### src/rtl/merge_unit_ctrl.sv
// One 2-to-1 node of a merge-sort tree: merges paired sorted runs from two FWFT FIFOs
// into a single zero-terminated run per pair on the downstream FIFO.
module merge_unit_ctrl #(
    parameter int DATA_W    = 32,
    parameter int KEY_W     = 32,
    parameter int RUN_W     = 16,
    parameter bit ASCENDING = 1'b1
) (
    input  logic              i_clk,
    input  logic              i_rst,
    input  logic              i_start,
    input  logic [RUN_W-1:0]  i_num_runs,
    input  logic [DATA_W-1:0] i_a_data,
    input  logic              i_a_empty,
    output logic              o_a_rd,
    input  logic [DATA_W-1:0] i_b_data,
    input  logic              i_b_empty,
    output logic              o_b_rd,
    output logic [DATA_W-1:0] o_out_data,
    output logic              o_out_wr,
    input  logic              i_out_full,
    output logic [RUN_W-1:0]  o_runs_left,
    output logic              o_busy,
    output logic              o_done
);

    typedef enum logic [2:0] {
        S_IDLE,
        S_MERGE,
        S_DRAIN_A,
        S_DRAIN_B,
        S_TERM,
        S_DONE
    } state_t;

    state_t            state_q, state_d;
    logic [DATA_W-1:0] out_data_q, out_data_d;
    logic              out_wr_q, out_wr_d;
    logic [RUN_W-1:0]  runs_left_q, runs_left_d;

    logic [KEY_W-1:0]  key_a, key_b;
    logic              a_term, b_term, a_wins, go, idle_like;
    logic              pop_a, pop_b, wr_en;
    logic [DATA_W-1:0] wr_data;

    assign key_a     = i_a_data[DATA_W-1 -: KEY_W];
    assign key_b     = i_b_data[DATA_W-1 -: KEY_W];
    assign a_term    = (key_a == '0);
    assign b_term    = (key_b == '0);
    // Ties resolve to A in both directions so equal keys keep their upstream order.
    assign a_wins    = ASCENDING ? (key_a <= key_b) : (key_a >= key_b);
    assign idle_like = (state_q == S_IDLE) || (state_q == S_DONE);

    // i_out_full is almost-full: one slot remains for the write already in flight.
    always_comb begin
        go = 1'b0;
        case (state_q)
            S_MERGE:   go = ~i_out_full & ~i_a_empty & ~i_b_empty;
            S_DRAIN_A: go = ~i_out_full & ~i_a_empty;
            S_DRAIN_B: go = ~i_out_full & ~i_b_empty;
            S_TERM:    go = ~i_out_full;
            default:   go = 1'b0;
        endcase
    end

    // State register
    always_ff @(posedge i_clk) begin
        if (i_rst) begin
            state_q <= S_IDLE;
        end else begin
            state_q <= state_d;
        end
    end

    // Next-state logic
    always_comb begin
        state_d = state_q;
        case (state_q)
            S_IDLE, S_DONE: begin
                if (i_start) begin
                    state_d = (i_num_runs == '0) ? S_DONE : S_MERGE;
                end
            end
            S_MERGE: begin
                if (go) begin
                    if (a_term && b_term) begin
                        state_d = S_TERM;
                    end else if (a_term) begin
                        state_d = S_DRAIN_B;
                    end else if (b_term) begin
                        state_d = S_DRAIN_A;
                    end
                end
            end
            S_DRAIN_A: begin
                if (go && a_term) begin
                    state_d = S_TERM;
                end
            end
            S_DRAIN_B: begin
                if (go && b_term) begin
                    state_d = S_TERM;
                end
            end
            S_TERM: begin
                if (go) begin
                    state_d = (runs_left_q == RUN_W'(1)) ? S_DONE : S_MERGE;
                end
            end
            default: state_d = S_IDLE;
        endcase
    end

    // Output logic: pops and the record to be registered
    always_comb begin
        pop_a   = 1'b0;
        pop_b   = 1'b0;
        wr_en   = 1'b0;
        wr_data = '0;
        case (state_q)
            S_MERGE: begin
                if (go) begin
                    if (a_term || b_term) begin
                        pop_a = a_term;
                        pop_b = b_term;
                    end else if (a_wins) begin
                        pop_a   = 1'b1;
                        wr_en   = 1'b1;
                        wr_data = i_a_data;
                    end else begin
                        pop_b   = 1'b1;
                        wr_en   = 1'b1;
                        wr_data = i_b_data;
                    end
                end
            end
            S_DRAIN_A: begin
                if (go) begin
                    pop_a   = 1'b1;
                    wr_en   = ~a_term;
                    wr_data = i_a_data;
                end
            end
            S_DRAIN_B: begin
                if (go) begin
                    pop_b   = 1'b1;
                    wr_en   = ~b_term;
                    wr_data = i_b_data;
                end
            end
            S_TERM: begin
                wr_en = go;
            end
            default: begin
                wr_en = 1'b0;
            end
        endcase
    end

    always_comb begin
        out_wr_d    = wr_en;
        out_data_d  = wr_en ? wr_data : out_data_q;
        runs_left_d = runs_left_q;
        if (idle_like && i_start) begin
            runs_left_d = i_num_runs;
        end else if ((state_q == S_TERM) && go) begin
            runs_left_d = runs_left_q - RUN_W'(1);
        end
    end

    always_ff @(posedge i_clk) begin
        if (i_rst) begin
            out_wr_q    <= 1'b0;
            out_data_q  <= '0;
            runs_left_q <= '0;
        end else begin
            out_wr_q    <= out_wr_d;
            out_data_q  <= out_data_d;
            runs_left_q <= runs_left_d;
        end
    end

    // Pops are suppressed while reset is held so an abandoned run consumes nothing more.
    assign o_a_rd      = pop_a & ~i_rst;
    assign o_b_rd      = pop_b & ~i_rst;
    assign o_out_wr    = out_wr_q;
    assign o_out_data  = out_data_q;
    assign o_runs_left = runs_left_q;
    assign o_busy      = (state_q == S_MERGE) || (state_q == S_DRAIN_A) ||
                         (state_q == S_DRAIN_B) || (state_q == S_TERM);
    assign o_done      = (state_q == S_DONE);

endmodule

### config.mk
export PLATFORM = asap7
export DESIGN_NAME = merge_unit_ctrl
export DESIGN_NICKNAME = d
export VERILOG_FILES = /design/src/rtl/merge_unit_ctrl.sv
export SDC_FILE = /design/constraint.sdc
export NUM_CORES = 1
export LEC_CHECK = 0
export BUFFER_PORTS_ARGS = -buffer_cell BUFx2_ASAP7_75t_R
export CORE_MARGIN = 1
export CORE_UTILIZATION = 50
export CORNER = WC
export DETAILED_ROUTE_END_ITERATION = 10
export GPL_ROUTABILITY_DRIVEN = 0
export MAX_ROUTING_LAYER = M5
export PLACE_DENSITY = 0.8
export SYNTH_ARGS = -nofsm -noshare
export SYNTH_HDL_FRONTEND = slang
export SYNTH_SLANG_ARGS = --single-unit
### constraint.sdc
# times in ps, capacitances in fF
create_clock -name i_clk -period 580 [get_ports i_clk]
set_clock_uncertainty 10 [all_clocks]
set_input_delay 29 -clock i_clk [delete_from_list [all_inputs] [get_ports i_clk]]
set_output_delay 29 -clock i_clk [all_outputs]
set_load 10 [all_outputs]
==> impl_metrics.yaml <==
synthesis:
  ys_warn_count: 1
  yosysSeqAreaShare_pct: 21.3
  yosys.cell_types.count: 38
  syn_area_um2: 71.0
  synth_area_per_cell_um2: 0.113
  ys_ff_latch: 52
  syn_inst: 631
  synth_nets: 717
timing:
  setup_ws_ps: 4.79
  finalSetupViolCount: 0
  drv_slew: 0
  worst_slew_pin_slew_ps: 219
  period_share_pct: 99.2
  hold_viol_final: 0
  slew_headroom_pct: 31.6
  period_needed_ps: 575
  clock.fmax_mhz: 1740
cts:
  h-tree-depth: 2
  ctsLongestPathBuffers: 2
  cts.sinks: 52
  tritoncts: "built"
  cts_root_buf: "BUFx4"
  insertion_delay_ps: 91
  cts_buffers: 5
  clkTransAtPathRegs_ps: 50
route:
  detailroute.via_count: 6887
  wirelength_mm: 1.93
  drcViolationCount: 0
  drt_pass1_iterations: 4
  first_iter_violations: 240
  via_per_inst: 8.03
  routedWlPerCell_um: 2.25
  antenna_left: 0
finish:
  diodes: 0
  nNetsFinal: 857
  instances_no_fill: 858
  n_fill_cell: 739
  drive_above_1_share_pct: 47.8
  syn_to_final_growth_pct: 19.2
  fin_util_pct: 61.4
  multi_input_area_um2: 45.3
  regArea_um2: 15.2
  final_design_area_no_fill_um2: 84.7
power:
  seqPwrFrac_pct: 28.7
  power_mw: 0.405
  p_switching_mw: 0.171
  pwr-share-comb_pct: 56.9
  sw_frac_of_total_pct: 42.3
  clockPowerShare_pct: 14.4
  p_leak_nw: 1100
  p_per_area_mw_per_mm2: 4780
  vdd_drop_max_mv: 1.95
  p_int_mw: 0.232
die:
  die_h_um: 13.9
  die-area_um2: 194
  start_util_pct: 51.5
  core-area_um2: 138
  placementRows: 43
  die_w_um: 13.9
  io_pins: 139
critical_path:
  crit_top_cell: "OA21x2"
  crit_type: "reg2out"
  cp.buffers_inverters: 3
  reg2reg_setup_slack_ps: 15
  crit_chain: "BUFx3, INVx1, OA21x2, AOI221x1, NAND2x1, NOR2x1, AND3x1, OA21x2, BUFx6f"
  crit_family: "compound AO/OA/AOI/OAI gates"
  startpoint_type: "flop"
  end_kind: "primary output"
  slowest_stage: "DFFHQNx1"
  cp_max_fo: 5
  slowest_delay_ps: 98
  cp.required_ps: 541
  cp.arrival_ps: 536
run:
  maxCapViolations: 0
global_routing:
  gr-total-overflow: 0
  grt_pass1_wl_mm: 2.97
  grt_pass1_vias: 6152
  grtUsageTotal_pct: 15.0
  grt_max_degree: 49
status:
  status: "completed"
place:
  port_buffers: 138
  place_inst: 814
  hpwl_mm: 1.42
  place_area_um2: 80.5
  post-place-ws_ps: 7.78
hold_path:
  hp-class: "in2reg"
[tightest hold or removal path, cell delays in order]
cell and delay (ps):
BUFx2 23, BUFx2 28, NAND2x1 16, OA21x2 27
NOR2x1 12
[metrics by stage]
step           hold slack [ps]  TNS [ps]
4_1_cts                  0.870         0
3_5_place_dp              61.1         0
3_3_place_gp              60.2         0
2_1_floorplan             29.3         0
5_1_grt                   3.81     -7.59
6_report                  6.50         0
[placed cells by master (no fill, tap or decap), drive strengths merged, types with 2 or more instances in the layout]
master,count
AND2,13
AND3,50
AND4,9
AND5,2
AO21,49
AO22,8
AO221,39
AO32,6
AOI21,8
AOI211,3
AOI22,9
BUF,219
DFFHQN,52
INV,96
MAJ,6
NAND2,16
NAND3,3
NOR2,10
OA21,25
OA211,72
OAI21,5
OAI22,2
OR2,5
OR3,13
OR4,16
OR5,11
XNOR2,17
XOR2,2
[synthesized netlist by cell type]
library cell,number,share of area (%)
MAJx2,6,1.1
OAI22x1,2,0.41
OAI21x1,5,0.82
AO22x1,8,1.5
OR5x1,11,1.8
BUFx3,29,3.6
OA31x2,1,0.31
AOI21x1,8,1.3
AO31x2,1,0.33
AOI211x1,3,0.74
AO21x1,49,6.0
AND4x1,9,1.3
NOR3x1,1,0.23
OA21x2,25,3.6
AO221x1,39,8.0
OR3x4,1,0.18
OA22x2,1,0.21
AOI22x1,9,1.8
BUFx6f,3,0.62
AND2x2,13,1.6
OR2x2,5,0.62
OA222x2,1,0.25
OR4x1,16,2.3
NAND2x2,1,0.21
AOI221x1,1,0.29
AND5x1,2,0.33
DFFHQNx1,52,21
XNOR2x2,17,3.8
OA211x2,72,12
AND3x1,50,6.2
NAND3x1,3,0.68
OR3x1,12,1.5
BUFx2,48,4.9
XOR2x2,2,0.45
INVx1,94,5.8
NAND2x1,15,1.8
AO32x1,6,0.99
NOR2x1,10,1.2
[layer usage]
metal  up-vias  GRT usage, %  wire [um]
M6           0             -          0
M2        3566          26.0        644
M4          91          3.14        274
M5           0          3.32         76
M7           -             -          0
M1        2583             -          -
M3         647          23.6        933
[kinds of logic (layout without fill, tap and decap cells)]
group | count (synthesis) | after routing | share of synthesized area [%]
simple gates | 149 | 149 | 19.9
xor+xnor | 19 | 19 | 4.29
fa+ha+maj | 6 | 6 | 1.11
buf+inv | 174 | 315 | 14.9
flops | 52 | 52 | 21.3
compound gates | 231 | 231 | 38.4
[registers in the layout, indices dropped and copies added, names as in the netlist]
name,count
state_q,3
o_out_data,32
o_out_wr,1
o_runs_left,16
[final timing paths]
path | startpoint | end | depth (start not counted)
setup / recovery | state_q[1] | o_b_rd | 9
hold / removal | i_num_runs[6] | o_runs_left[6] | 5
setup reg to reg | state_q[1] | o_out_data[8] | 11
hold reg to reg | o_runs_left[2] | o_runs_left[2] | 2
[power by group through the flow]
stage	Clock (mW)	Sequential (mW)	Combinational, mW
after floorplan	0	0.119	0.193
after global placement	0	0.120	0.217
after detailed placement	0	0.120	0.219
after CTS	0.0583	0.116	0.223
after global routing	0.0614	0.117	0.238
final	0.0581	0.116	0.230
[repair_timing]
item | CTS | global route
setup buffers | 3 | 8
hold buffers | 23 | 1
pin swaps | 1 | 3
endpoints found under the setup margin | 2 | 2
resized for setup | 7 | 7
gates cloned | 0 | 1
endpoints found under the hold margin | 15 | 1
[area by class of cell]
type / count / share of cell area [%]
tap: 86 / 2.96
timing repair buffer: 213 / 19.4
clock inverter: 2 / 0.224
multi-input combinational: 405 / 53.5
clock buffer: 6 / 1.12
sequential: 52 / 17.9
inverter: 94 / 4.91
(Power assumes the default switching activity.)
